$ cat src/rtl/d_mem_access_ctrl_rv_pkg.sv
// Shared encodings and load-extraction helpers for the data-memory access controller.
package d_mem_access_ctrl_rv_pkg;

  typedef enum logic [1:0] {
    MEM_ACCESS_NONE      = 2'd0,
    MEM_ACCESS_BYTE      = 2'd1,
    MEM_ACCESS_HALF_WORD = 2'd2,
    MEM_ACCESS_WORD      = 2'd3
  } mem_access_e;

  typedef enum logic [1:0] {
    D_MEM_CTRL_ST_IDLE  = 2'd0,
    D_MEM_CTRL_ST_BUS   = 2'd1,
    D_MEM_CTRL_ST_RESP  = 2'd2,
    D_MEM_CTRL_ST_FAULT = 2'd3
  } d_mem_ctrl_st_e;

  function automatic logic is_misaligned(input logic [1:0] size, input logic [1:0] addr_lo);
    case (size)
      MEM_ACCESS_HALF_WORD: return addr_lo[0];
      MEM_ACCESS_WORD:      return |addr_lo;
      default:              return 1'b0;
    endcase
  endfunction

  // Lane select by shifting the addressed byte down to bit 0, then extend.
  function automatic logic [31:0] load_extend(input logic [31:0] rdata, input logic [1:0] addr_lo,
                                               input logic [1:0] size, input logic sign);
    logic [31:0] sh;
    sh = rdata >> {addr_lo, 3'b000};
    case (size)
      MEM_ACCESS_BYTE:      return {{24{sign & sh[7]}}, sh[7:0]};
      MEM_ACCESS_HALF_WORD: return {{16{sign & sh[15]}}, sh[15:0]};
      MEM_ACCESS_WORD:      return rdata;
      default:              return 32'd0;
    endcase
  endfunction

endpackage

$ cat src/rtl/d_mem_access_ctrl_rv_write.sv
// Store lane builder: byte enables and replicated-lane write data from address, size and data.
module d_mem_access_ctrl_rv_write
  import d_mem_access_ctrl_rv_pkg::*;
(
  input  logic [1:0]  i_addr_lo,
  input  logic [1:0]  i_size,
  input  logic [31:0] i_data,
  output logic [3:0]  o_byte_en,
  output logic [31:0] o_lane_data
);

  always_comb begin
    o_byte_en   = 4'b0000;
    o_lane_data = 32'd0;
    case (i_size)
      MEM_ACCESS_BYTE: begin
        o_byte_en   = 4'b0001 << i_addr_lo;
        o_lane_data = {4{i_data[7:0]}};
      end
      MEM_ACCESS_HALF_WORD: begin
        o_byte_en   = 4'b0011 << i_addr_lo;
        o_lane_data = {2{i_data[15:0]}};
      end
      MEM_ACCESS_WORD: begin
        o_byte_en   = 4'b1111;
        o_lane_data = i_data;
      end
      default: begin
        o_byte_en   = 4'b0000;
        o_lane_data = 32'd0;
      end
    endcase
  end

endmodule

$ cat src/rtl/d_mem_access_ctrl_rv.sv
// Data-memory access controller: sequences one load/store at a time onto a req/ack word bus,
// flags misalignment and bus timeouts, and returns a single-cycle response per accepted request.
module d_mem_access_ctrl_rv
  import d_mem_access_ctrl_rv_pkg::*;
#(
  parameter int TIMEOUT_CYCLES = 16
)
(
  input  logic        iwClk,
  input  logic        iwRst,
  input  logic        iwReqValid,
  output logic        owReqReady,
  input  logic [31:0] iwAddress,
  input  logic [1:0]  iwDMemAccess,
  input  logic        iwDMemSignExtend,
  input  logic        iwWrite,
  input  logic [31:0] iwWriteData,
  output logic        owBusReq,
  output logic        owBusWrite,
  output logic [31:0] owBusAddress,
  output logic [3:0]  owBusByteEn,
  output logic [31:0] owBusWData,
  input  logic        iwBusAck,
  input  logic [31:0] iwBusRData,
  output logic        owRespValid,
  output logic [31:0] owRespData,
  output logic        owMisaligned,
  output logic        owBusError,
  output logic        owBusy
);

  localparam int CNT_W = (TIMEOUT_CYCLES > 2) ? $clog2(TIMEOUT_CYCLES) : 1;
  localparam logic [CNT_W-1:0] CNT_LAST = CNT_W'(TIMEOUT_CYCLES - 1);

  d_mem_ctrl_st_e    r_state;
  d_mem_ctrl_st_e    w_next_state;
  logic [CNT_W-1:0]  r_cnt;
  logic              r_bus_err;
  logic [31:0]       r_addr;
  logic [1:0]        r_size;
  logic              r_sign;
  logic              r_write;
  logic [31:0]       r_wdata;
  logic [31:0]       r_rdata;
  logic              w_accept;
  logic [3:0]        w_byte_en;
  logic [31:0]       w_lane_data;

  assign w_accept = iwReqValid & (r_state == D_MEM_CTRL_ST_IDLE);

  // State, timeout counter and fault cause are reset; captured request/read fields are not.
  always_ff @(posedge iwClk) begin
    if (iwRst) begin
      r_state   <= D_MEM_CTRL_ST_IDLE;
      r_cnt     <= '0;
      r_bus_err <= 1'b0;
    end else begin
      r_state <= w_next_state;
      if (r_state == D_MEM_CTRL_ST_BUS) begin
        if (r_cnt != CNT_LAST) r_cnt <= r_cnt + 1'b1;
      end else begin
        r_cnt <= '0;
      end
      if (w_next_state == D_MEM_CTRL_ST_FAULT)
        r_bus_err <= (r_state == D_MEM_CTRL_ST_BUS);
    end
    if (w_accept) begin
      r_addr  <= iwAddress;
      r_size  <= iwDMemAccess;
      r_sign  <= iwDMemSignExtend;
      r_write <= iwWrite;
      r_wdata <= iwWriteData;
    end
    if ((r_state == D_MEM_CTRL_ST_BUS) && iwBusAck) r_rdata <= iwBusRData;
  end

  always_comb begin
    w_next_state = r_state;
    case (r_state)
      D_MEM_CTRL_ST_IDLE: begin
        if (w_accept) begin
          if (is_misaligned(iwDMemAccess, iwAddress[1:0]))
            w_next_state = D_MEM_CTRL_ST_FAULT;
          else if (iwDMemAccess == MEM_ACCESS_NONE)
            w_next_state = D_MEM_CTRL_ST_RESP;
          else
            w_next_state = D_MEM_CTRL_ST_BUS;
        end
      end
      // Ack wins over timeout when both land on the last allowed cycle.
      D_MEM_CTRL_ST_BUS: begin
        if (iwBusAck)
          w_next_state = D_MEM_CTRL_ST_RESP;
        else if (r_cnt == CNT_LAST)
          w_next_state = D_MEM_CTRL_ST_FAULT;
      end
      D_MEM_CTRL_ST_RESP:  w_next_state = D_MEM_CTRL_ST_IDLE;
      D_MEM_CTRL_ST_FAULT: w_next_state = D_MEM_CTRL_ST_IDLE;
      default:             w_next_state = D_MEM_CTRL_ST_IDLE;
    endcase
  end

  d_mem_access_ctrl_rv_write u_write (
    .i_addr_lo   (r_addr[1:0]),
    .i_size      (r_size),
    .i_data      (r_wdata),
    .o_byte_en   (w_byte_en),
    .o_lane_data (w_lane_data)
  );

  always_comb begin
    owReqReady   = 1'b0;
    owBusReq     = 1'b0;
    owBusWrite   = 1'b0;
    owBusAddress = 32'd0;
    owBusByteEn  = 4'b0000;
    owBusWData   = 32'd0;
    owRespValid  = 1'b0;
    owRespData   = 32'd0;
    owMisaligned = 1'b0;
    owBusError   = 1'b0;
    owBusy       = 1'b1;
    case (r_state)
      D_MEM_CTRL_ST_IDLE: begin
        owReqReady = 1'b1;
        owBusy     = 1'b0;
      end
      D_MEM_CTRL_ST_BUS: begin
        owBusReq     = 1'b1;
        owBusWrite   = r_write;
        owBusAddress = {r_addr[31:2], 2'b00};
        owBusByteEn  = r_write ? w_byte_en : 4'b1111;
        owBusWData   = r_write ? w_lane_data : 32'd0;
      end
      D_MEM_CTRL_ST_RESP: begin
        owRespValid = 1'b1;
        owRespData  = r_write ? 32'd0 : load_extend(r_rdata, r_addr[1:0], r_size, r_sign);
      end
      D_MEM_CTRL_ST_FAULT: begin
        owRespValid  = 1'b1;
        owMisaligned = ~r_bus_err;
        owBusError   = r_bus_err;
      end
      default: owBusy = 1'b1;
    endcase
  end

endmodule

$ cat config.mk
export PLATFORM = ihp-sg13g2
export DESIGN_NAME = d_mem_access_ctrl_rv
export DESIGN_NICKNAME = d
export VERILOG_FILES = /design/src/rtl/d_mem_access_ctrl_rv_pkg.sv /design/src/rtl/d_mem_access_ctrl_rv_write.sv /design/src/rtl/d_mem_access_ctrl_rv.sv
export SDC_FILE = /design/constraint.sdc
export NUM_CORES = 1
export LEC_CHECK = 0
export ABC_AREA = 1
export BUFFER_PORTS_ARGS = -buffer_cell sg13g2_buf_2
export CORE_MARGIN = 18
export CORE_UTILIZATION = 23
export DETAILED_ROUTE_END_ITERATION = 10
export GPL_TIMING_DRIVEN = 0
export PLACE_DENSITY = 0.4
export SETUP_SLACK_MARGIN = 0.15
export SLEW_MARGIN = 10
export SYNTH_ARGS = -nofsm -noshare
export SYNTH_HDL_FRONTEND = slang
export SYNTH_SLANG_ARGS = --single-unit
$ cat constraint.sdc
create_clock -name iwClk -period 1.34 [get_ports iwClk]
set_input_delay 0.134 -clock iwClk [delete_from_list [all_inputs] [get_ports iwClk]]
set_output_delay 0.134 -clock iwClk [all_outputs]
set_load 0.1 [all_outputs]
==> results of run 1 <==
metal layers:
layer,up-vias,track usage (%),share of wire (%)
Metal5,-,0,0.021
Metal4,2,0,0.38
Metal3,27,12.34,46
Metal2,2612,16.63,53
Metal1,3269,-,-
sequential cells by signal, indices dropped and copies added (netlist names):
register and flops:
r_write 1, r_size 2, r_addr 32, r_wdata 32
r_state 2, r_bus_err 1, r_cnt 4, r_sign 1
r_rdata 32
report_power, final:
part	internal (W)	total (W)	switching (W)
sequential	0.00514	0.00536	0.000220
clock	0.00189	0.00295	0.00106
combinational	0.00202	0.00413	0.00211
cell type report:
class / count / share of cell area (%)
repair buffers: 418 / 35.00
flip-flops and latches: 107 / 26.06
multi-input cells: 449 / 24.39
clock buffers: 27 / 4.077
plain buffers: 41 / 4.077
tie cells: 109 / 3.924
inverters: 71 / 2.340
clock inverters: 5 / 0.1350
worst max-delay path, cell delays in order (launching register included):
cell,delay (ns)
dfrbpq_2,0.20
buf_16,0.08
inv_16,0.03
nand2_2,0.06
buf_8,0.08
o21ai_1,0.11
nand3_1,0.13
nand2_2,0.09
buf_8,0.09
buf_16,0.07
nor2_2,0.03
nor2_2,0.07
buf_8,0.12
Yosys cell counts (all sizes together):
library cell and instances:
a21oi 90, a22oi 19, and2 2, buf 41, dfrbpq 107, inv 71, mux2 54, nand2 74
nand2b 1, nand3 13, nor2 118, nor2b 33, nor3 10, o21ai 34, tiehi 1, tielo 1
xnor2 1
worst min-delay path by stage:
stage	from	end	slack (ns)	depth (start not counted)
after floorplan	iwDMemAccess[0]	r_size[0]$_DFFE_PP_	0.24	2
after global placement	r_wdata[21]$_DFFE_PP_	r_wdata[21]$_DFFE_PP_	0.29	2
after detailed placement	r_wdata[21]$_DFFE_PP_	r_wdata[21]$_DFFE_PP_	0.29	2
after CTS	iwWriteData[8]	r_wdata[8]$_DFFE_PP_	0.002	2
after global routing	iwBusRData[7]	r_rdata[7]$_DFFE_PP_	-0.003	2
final	iwWriteData[6]	r_wdata[6]$_DFFE_PP_	0.02	3
per-stage QoR:
step           instances  setup TNS [ns]  utilization (%)  cell area (um^2)  total power [W]
2_1_floorplan        777          -66.97                -             11670         0.007406
3_3_place_gp         985          -4.227            29.98             13550         0.008147
3_5_place_dp        1024          -32.24            30.60             13840         0.008218
4_1_cts             1182          -13.07            41.71             18860          0.01220
5_1_grt             1227          -24.58            44.59             20160          0.01300
6_report            1227          -13.61            44.59             20160          0.01244
timing repair:
action,CTS,global route
setup endpoints to repair,161,147
endpoints found under the hold margin,70,11
gates resized for setup,367,91
cloned,0,0
pin swaps,38,31
hold buffers,70,11
setup buffers,56,34
cells by family after synthesis:
family / after synthesis / share of synthesized area (%)
AO/OA/AOI/OAI: 143 / 12.66
AND/OR/NAND/NOR: 251 / 19.82
multiplexers: 54 / 9.281
buffers and inverters: 112 / 8.318
other: 2 / 0.1375
flip-flops: 107 / 49.65
XOR/XNOR: 1 / 0.1375
==> results.cfg, run 1 <==
[global_route]
grt_use_total_pct = 7.145
grt_pass1_wl_um = 48850
grt_overflow = 0
grt_max_degree = 17
grt_pass1_vias = 6570
grt_antenna_before_repair = 0

[floorplanning]
core_mm2 = 0.04521
rows = 56
io_pins = 211
die_w_um = 250.3
die_area_mm2 = 0.06263
dieHeight_um = 250.3
tapCellCount = 0
initial_core_util_pct = 23.35

[synth]
synth_cell_type_count = 28
seq_area_frac_synth_pct = 49.65
synth_area_per_cell_um2 = 15.76
synth_top_area_cell = dfrbpq_1
syn-cell-area_mm2 = 0.01056
synth_top_area_share_pct = 49.65
synth.area.top_cells = dfrbpq_1 50%, mux2_1 9.3%, a21oi_1 7.6%
synth_cells = 670
ys_seq_elements = 107
yosys_warnings = 1

[layout]
n_antenna_cell = 0
drive_above_1_share_pct = 40.83
n_fill_cell = 2723
fin_nets = 1318
layout_commonest_cell = buf_2
layout_common_cells = 139 x buf_2, 132 x buf_8, 107 x tiehi
ff_latch_area_mm2 = 0.005253
area_growth_pct = 90.94
multi_input_area_mm2 = 0.004917

[setup_path]
start_kind = flip-flop
required_ns = 1.21
path_class = flip-flop to output pin
reg2reg_from = r_state[0]$_SDFF_PP0_
path_max_fanout = 8
crit_start = r_addr[0]$_DFFE_PP_
r2r_cells = 11
worstSetupEndpoint = owRespData[27]
arrival_ns = 1.47
reg2reg_slack_ns = 0.20
regToRegEndpoint = r_rdata[17]$_DFFE_PP_
end_kind = output pin

[detailed_routing]
drt-total-wl_um = 33890
antenna_left = 0
wl_metal4_um = 128
route.vias.total = 5910
drc = 0
wl_metal3_um = 15740
via_per_inst = 4.817
drtIter0Drc = 220
drt_pass1_iterations = 4
wl_per_cell_um = 27.62
metal2Wirelength_um = 18010

[timing]
drv_fanout = 1
period_minus_slack_ns = 1.605
rsz0062_at_grt = yes
slew_viol_final = 0
fin_crit_sh_pct = 119.8
maxSlewHeadroom_pct = 90.71
tightest_slew_ns = 0.2330
fin_worst_skew_ns = 0.003344
fmax_ghz = 0.6229
holdWs_ns = 0.02247
hold_viol = 0
layout_setup_ws_ns = -0.2654
setup_viol_count_final = 94

[power_and_ir_drop]
powerDensity_mw_per_mm2 = 616.9
ir_worst_vdd_mv = 20.00
p_leak_nw = 1789

[cts]
cts_made_buffers = 17
cts_tree = done
ctsLongestPathBuffers = 2
h-tree-depth = 4
insertion_delay_ns = 0.31
cts-root-buf = buf_8
clock-sinks = 107
path_clk_slew_ns = 0.03

[place]
dp_slack_ns = -0.7098
place.gp.congestion = 0.5561
dp_hpwl_um = 26450
io_buffers = 208

[status]
violations = max-fanout violations, negative setup slack
status = finished with violations

[flow_run]
cap_violations = 0

[worst_hold_path]
hp-class = input pin to flip-flop
Note: power is estimated with default switching activity, not from simulation.
==> inputs of run 2 (changes only) <==
ABC_AREA = not set   (was 1)
CORE_UTILIZATION = 42   (was 23)
PLACE_DENSITY = 0.66   (was 0.4)
==> results.cfg, run 2 <==
[synth]
synth_area_per_cell_um2 = 19.97
ys_seq_elements = 107
synth_ff_type = dfrbpq_1
synth_top_area_cell = dfrbpq_1
syn-cell-area_mm2 = 0.01039
post-synth-top-count-cell = mux2_1
seq_area_frac_synth_pct = 50.48
synth_cells = 520
synth.area.top_cells = dfrbpq_1 50%, mux2_1 22%, a22oi_1 4.1%
synth_cell_type_count = 34
synth_common_cells = 127 x mux2_1, 107 x dfrbpq_1, 48 x nor2_1
synth_top_area_share_pct = 50.48
yosys_warnings = 1

[layout]
instances_no_fill = 961
area_growth_pct = 81.57
layout_commonest_cell = mux2_1
drive_above_1_share_pct = 46.41
reg_top3 = r_addr x32, r_rdata x32, r_wdata x32
layout_common_cells = 127 x mux2_1, 121 x buf_2, 112 x buf_8
n_antenna_cell = 0
design_area_mm2 = 0.01886
n_fill_cell = 865
fin_nets = 1052

[timing]
fin_worst_skew_ns = 0.002795
drv_fanout = 1
fmax_ghz = 0.5625
setup_viol_count_final = 64
hold_viol = 0
maxSlewHeadroom_pct = 90.46
period_minus_slack_ns = 1.778
fin_crit_sh_pct = 132.7
layout_setup_ws_ns = -0.4379
tightest_slew_ns = 0.2391
rsz0062_at_grt = yes
slew_viol_final = 0

[power_and_ir_drop]
pwr-share-comb_pct = 29.6
switching_share_pct = 24.55
power.share.clock_pct = 23.9
p_leak_nw = 618.5
power_switching_w = 0.002928
finalPower_w = 0.01193
pwr-share-seq_pct = 46.5
powerDensity_mw_per_mm2 = 632.6
ir_worst_vdd_mv = 11.11
internal_power_w = 0.008999

[global_route]
grt_antenna_before_repair = 0
grt_pass1_wl_um = 41990
grt_use_total_pct = 10.20
grt_pass1_vias = 5524
grt_max_degree = 17
grt_overflow = 0

[cts]
cts-root-buf = buf_8
path_clk_slew_ns = 0.03
clock-sinks = 107
insertion_delay_ns = 0.30
ctsLongestPathBuffers = 2
cts_made_buffers = 17
cts_tree = done
h-tree-depth = 4

[floorplanning]
rows = 41
tapCellCount = 0
die_w_um = 193.3
io_pins = 211
core_mm2 = 0.02433
initial_core_util_pct = 42.69
die_area_mm2 = 0.03735
dieHeight_um = 193.3

[setup_path]
r2r_cells = 9
path_max_fanout = 8
end_kind = output pin
arrival_ns = 1.64
critical_path_depth = 12
start_kind = flip-flop
path_buf_inv = 7
path_cells = buf_16 -> nor2b_2 -> buf_8 -> buf_16 -> a22oi_1 -> o21ai_1 -> and3_1 -> buf_8 -> buf_16 -> buf_16 -> a21o_1 -> buf_8
slowest_delay_ns = 0.21
cp_top_family = buffers and inverters
required_ns = 1.21
cp_common_cell = buf_16
cpMaxStageDelayCell = dfrbpq_2
path_class = flip-flop to output pin

[place]
place.gp.congestion = 0.5671
placed_cell_area_mm2 = 0.01394
io_buffers = 208
dp_hpwl_um = 21980
place_inst = 866

[status]
violations = max-fanout violations, negative setup slack
status = finished with violations

[flow_run]
cap_violations = 0

[detailed_routing]
drtIter0Drc = 309
wl_per_cell_um = 30.65
drt-total-wl_um = 29460
antenna_left = 0
drc = 0
drt_pass1_iterations = 4
via_per_inst = 5.364
route.vias.total = 5155

[worst_hold_path]
hold_depth = 2
hp-class = input pin to flip-flop
-- run 2: changes by cell type after synthesis, sizes merged, moves of 6 or more --
| cell | before | now |
|---|---|---|
| mux2 | 54 | 127 |
| nor3 | 10 | 4 |
| a21oi | 90 | 26 |
| buf | 41 | 48 |
| nor2b | 33 | 6 |
| and2 | 2 | 42 |
| nand2 | 74 | 9 |
| inv | 71 | 13 |
| a21o | 0 | 18 |
| nand3 | 13 | 4 |
| nor2 | 118 | 49 |
| o21ai | 34 | 15 |
| a22oi | 19 | 39 |
-- run 2: through the flow --
stage          setup slack (ns)  util (%)  hold slack [ns]  setup TNS (ns)
2_1_floorplan           -0.2955         -           0.1867          -3.565
3_3_place_gp           -0.08244     56.40           0.2752         -0.8997
3_5_place_dp            -0.4929     57.32           0.2815          -19.13
4_1_cts                 -0.4215     74.27        0.0005186          -13.62
5_1_grt                 -0.5132     77.52       -0.0003532          -19.55
6_report                -0.4379     77.52          0.02554          -13.33
-- run 2: area by class of cell --
type                            count  area (um^2)  share of cell area, %
Sequential cell                   107         5251                  27.85
Buffer                             48         1259                  6.678
Tie cell                          109        791.1                  4.195
Timing Repair Buffer              302         5837                  30.95
Inverter                           13        101.6                 0.5388
Clock inverter                      5        27.22                 0.1443
Clock buffer                       27        821.9                  4.359
Multi-Input combinational cell    350         4768                  25.29
-- run 2: power by group through the flow --
stage	combinational, W	clock [W]	sequential [W]
5_1_grt	0.00369	0.00302	0.00562
3_5_place_dp	0.00251	0	0.00557
4_1_cts	0.00329	0.00291	0.00554
6_report	0.00353	0.00285	0.00555
2_1_floorplan	0.00200	0	0.00541
3_3_place_gp	0.00242	0	0.00554
-- run 2: what timing repair did --
action,CTS,global route
cloned,0,0
setup buffers,32,12
gates resized for setup,353,49
pin swaps,44,25
hold buffers,1,18
setup endpoints to repair,176,169
endpoints found under the hold margin,2,18
-- run 2: metal layers --
layer	global-route usage [%]	wire length, um	share of wire, %
Metal5	0	17	0.058
Metal2	25.53	15880	54
Metal4	0.2390	1036	3.5
Metal3	16.04	12520	43
-- run 2: cell families after synthesis --
logic type / count (synthesis) / synth area share [%]
mux: 128 / 22.56
xor+xnor: 1 / 0.1398
buf+inv: 61 / 6.640
other cells: 2 / 0.1398
flops: 107 / 50.48
compound gates: 98 / 9.910
simple gates: 123 / 10.13
-- run 2: worst paths after layout --
check,startpoint,to,slack [ns]
hold reg to reg,r_state[1]$_SDFF_PP0_,r_state[0]$_SDFF_PP0_,0.30
setup reg to reg,r_state[1]$_SDFF_PP0_,r_rdata[2]$_DFFE_PP_,0.19
hold / removal,iwBusRData[23],r_rdata[23]$_DFFE_PP_,0.03
setup / recovery,r_addr[1]$_DFFE_PP_,owRespData[29],-0.44
==> inputs of run 3 (changes only) <==
--- a/constraint.sdc
+++ b/constraint.sdc
@@ -3,2 +3,2 @@
 set_output_delay 0.134 -clock iwClk [all_outputs]
-set_load 0.1 [all_outputs]
+set_load 0.005 [all_outputs]
==> results.cfg, run 3 (synthesis gave the netlist of run 2 again) <==
[power_and_ir_drop]
internal_power_w = 0.008459
switching_share_pct = 20.69
ir_worst_vdd_mv = 11.56
pwr-share-seq_pct = 51.8
power_switching_w = 0.002207
powerDensity_mw_per_mm2 = 677.7
power.share.clock_pct = 25.6
pwr-share-comb_pct = 22.6
finalPower_w = 0.01067
p_leak_nw = 688.1

[timing]
fin_crit_sh_pct = 130.7
period_minus_slack_ns = 1.752
tightest_slew_ns = 0.2910
drv_fanout = 1
hold_viol = 0
holdWs_ns = 0.02354
rsz0062_at_grt = yes
setup_viol_count_final = 63
fin_worst_skew_ns = 0.003741
slew_viol_final = 0
maxSlewHeadroom_pct = 88.39
fmax_ghz = 0.5709
layout_setup_ws_ns = -0.4116

[setup_path]
r2r_cells = 10
path_buf_inv = 9
path_class = flip-flop to output pin
regToRegEndpoint = r_wdata[9]$_DFFE_PP_
cp_top_family = buffers and inverters
end_kind = output pin
arrival_ns = 1.62
path_max_fanout = 3
required_ns = 1.21
cpMaxStageDelayCell = dfrbpq_2
start_kind = flip-flop
cp_common_cell = buf_1
path_cells = buf_16 -> nor2b_2 -> buf_8 -> buf_16 -> a22oi_1 -> buf_1 -> buf_1 -> buf_1 -> buf_1 -> buf_2 -> nor2_2 -> a21oi_2 -> o21ai_1 -> buf_2
slowest_delay_ns = 0.20
critical_path_depth = 14
reg2reg_slack_ns = 0.01
reg2reg_from = r_state[1]$_SDFF_PP0_

[floorplanning]
io_pins = 211
tapCellCount = 0
die_w_um = 193.3
die_area_mm2 = 0.03735
core_mm2 = 0.02433
initial_core_util_pct = 42.69
dieHeight_um = 193.3
rows = 41

[place]
dp_slack_ns = -0.3720
place.gp.congestion = 0.5832
dp_hpwl_um = 21350
io_buffers = 208
place_inst = 866

[layout]
area_growth_pct = 51.55
instances_no_fill = 950
layout_commonest_cell = buf_2
drive_above_1_share_pct = 35.58
reg_top3 = r_addr x32, r_rdata x32, r_wdata x32
fin_nets = 1051
postLayoutCoreUtil_pct = 64.71
n_antenna_cell = 0
layout_common_cells = 232 x buf_2, 127 x mux2_1, 107 x tiehi
n_fill_cell = 1159

[detailed_routing]
route.vias.total = 5070
drc = 0
via_per_inst = 5.337
wl_per_cell_um = 28.56
drtIter0Drc = 307
drt_pass1_iterations = 4
antenna_left = 0
drt-total-wl_um = 27130

[cts]
ctsLongestPathBuffers = 2
cts_made_buffers = 17
cts_tree = done
cts-root-buf = buf_8
clock-sinks = 107
h-tree-depth = 4
path_clk_slew_ns = 0.03
insertion_delay_ns = 0.30

[worst_hold_path]
holdPathEnd = r_wdata[25]$_DFFE_PP_
hp-start = iwWriteData[25]
hold_depth = 2
hp-class = input pin to flip-flop

[status]
status = finished with violations
violations = max-fanout violations, negative setup slack

[global_route]
grt_overflow = 0
grt_use_total_pct = 9.405
grt_antenna_before_repair = 0
grt_pass1_wl_um = 38690
grt_pass1_vias = 5279
grt_max_degree = 17

[flow_run]
cap_violations = 0
-- run 3: changes by cell type in the layout (fill, tap and decap cells not counted), moves of 13 or more --
cell | before | now
a21o_1 | 4 | 18
a21o_2 | 14 | 0
and2_1 | 3 | 41
and2_2 | 39 | 1
buf_1 | 40 | 25
buf_16 | 76 | 31
buf_2 | 121 | 232
buf_4 | 9 | 23
buf_8 | 112 | 23
dlygate4sd3_1 | 19 | 32
nor2_1 | 10 | 40
nor2_2 | 39 | 9
-- run 3: power by group through the flow --
stage	combinational (W)	clock (W)	sequential (W)
final	0.00241	0.00273	0.00553
after global routing	0.00257	0.00290	0.00559
after CTS	0.00227	0.00279	0.00552
after detailed placement	0.00179	0	0.00555
after global placement	0.00170	0	0.00553
after floorplan	0.00129	0	0.00540
-- run 3: per-layer routing --
metal	part of all wire (%)	vias to the layer above	wire length (um)	GRT usage [%]
Metal5	0	-	0	0
Metal4	2.8	0	757	0
Metal2	55	2304	14850	23.59
Metal1	-	2654	-	-
Metal3	42	112	11530	14.92
-- run 3: stage by stage --
stage	cell area (um^2)	setup TNS [ns]
final	15740	-11.39
after global routing	15740	-19.98
after CTS	15080	-11.73
after detailed placement	13270	-12.85
after global placement	13050	0
after floorplan	11160	0
-- run 3: how the worst max path moves through the flow --
stage | start | endpoint
final | r_addr[1]$_DFFE_PP_ | owRespData[15]
after global routing | r_addr[1]$_DFFE_PP_ | owRespData[15]
after CTS | r_addr[1]$_DFFE_PP_ | owRespData[15]
after detailed placement | r_addr[1]$_DFFE_PP_ | owRespData[23]
after global placement | r_addr[1]$_DFFE_PP_ | owRespData[23]
after floorplan | r_addr[1]$_DFFE_PP_ | owRespData[21]
-- run 3: cell type report --
class                   instances  area (um^2)  share of cell area, %
flip-flops and latches        107         5247                  33.34
multi-input cells             350         4502                  28.60
repair buffers                301         3524                  22.39
plain buffers                  48        818.3                  5.199
tie cells                     109        791.1                  5.026
clock buffers                  17        749.3                  4.761
inverters                      13        81.65                 0.5187
clock inverters                 5        27.22                 0.1729
-- run 3: timing repair --
item | CTS | global route
resized for setup | 116 | 26
hold buffers | 2 | 30
pin swaps | 24 | 10
endpoints found under the hold margin | 3 | 30
setup buffers | 24 | 6
cloned | 0 | 0
setup endpoints to repair | 172 | 155
-- run 3: worst register-to-register path: cells and delay by family (launching register included) --
| kind | cells | stage delay [ns] |
|---|---|---|
| flops | 1 | 0.22 |
| mux | 1 | 0.18 |
| simple gates | 2 | 0.08 |
| buf+inv | 7 | 0.73 |
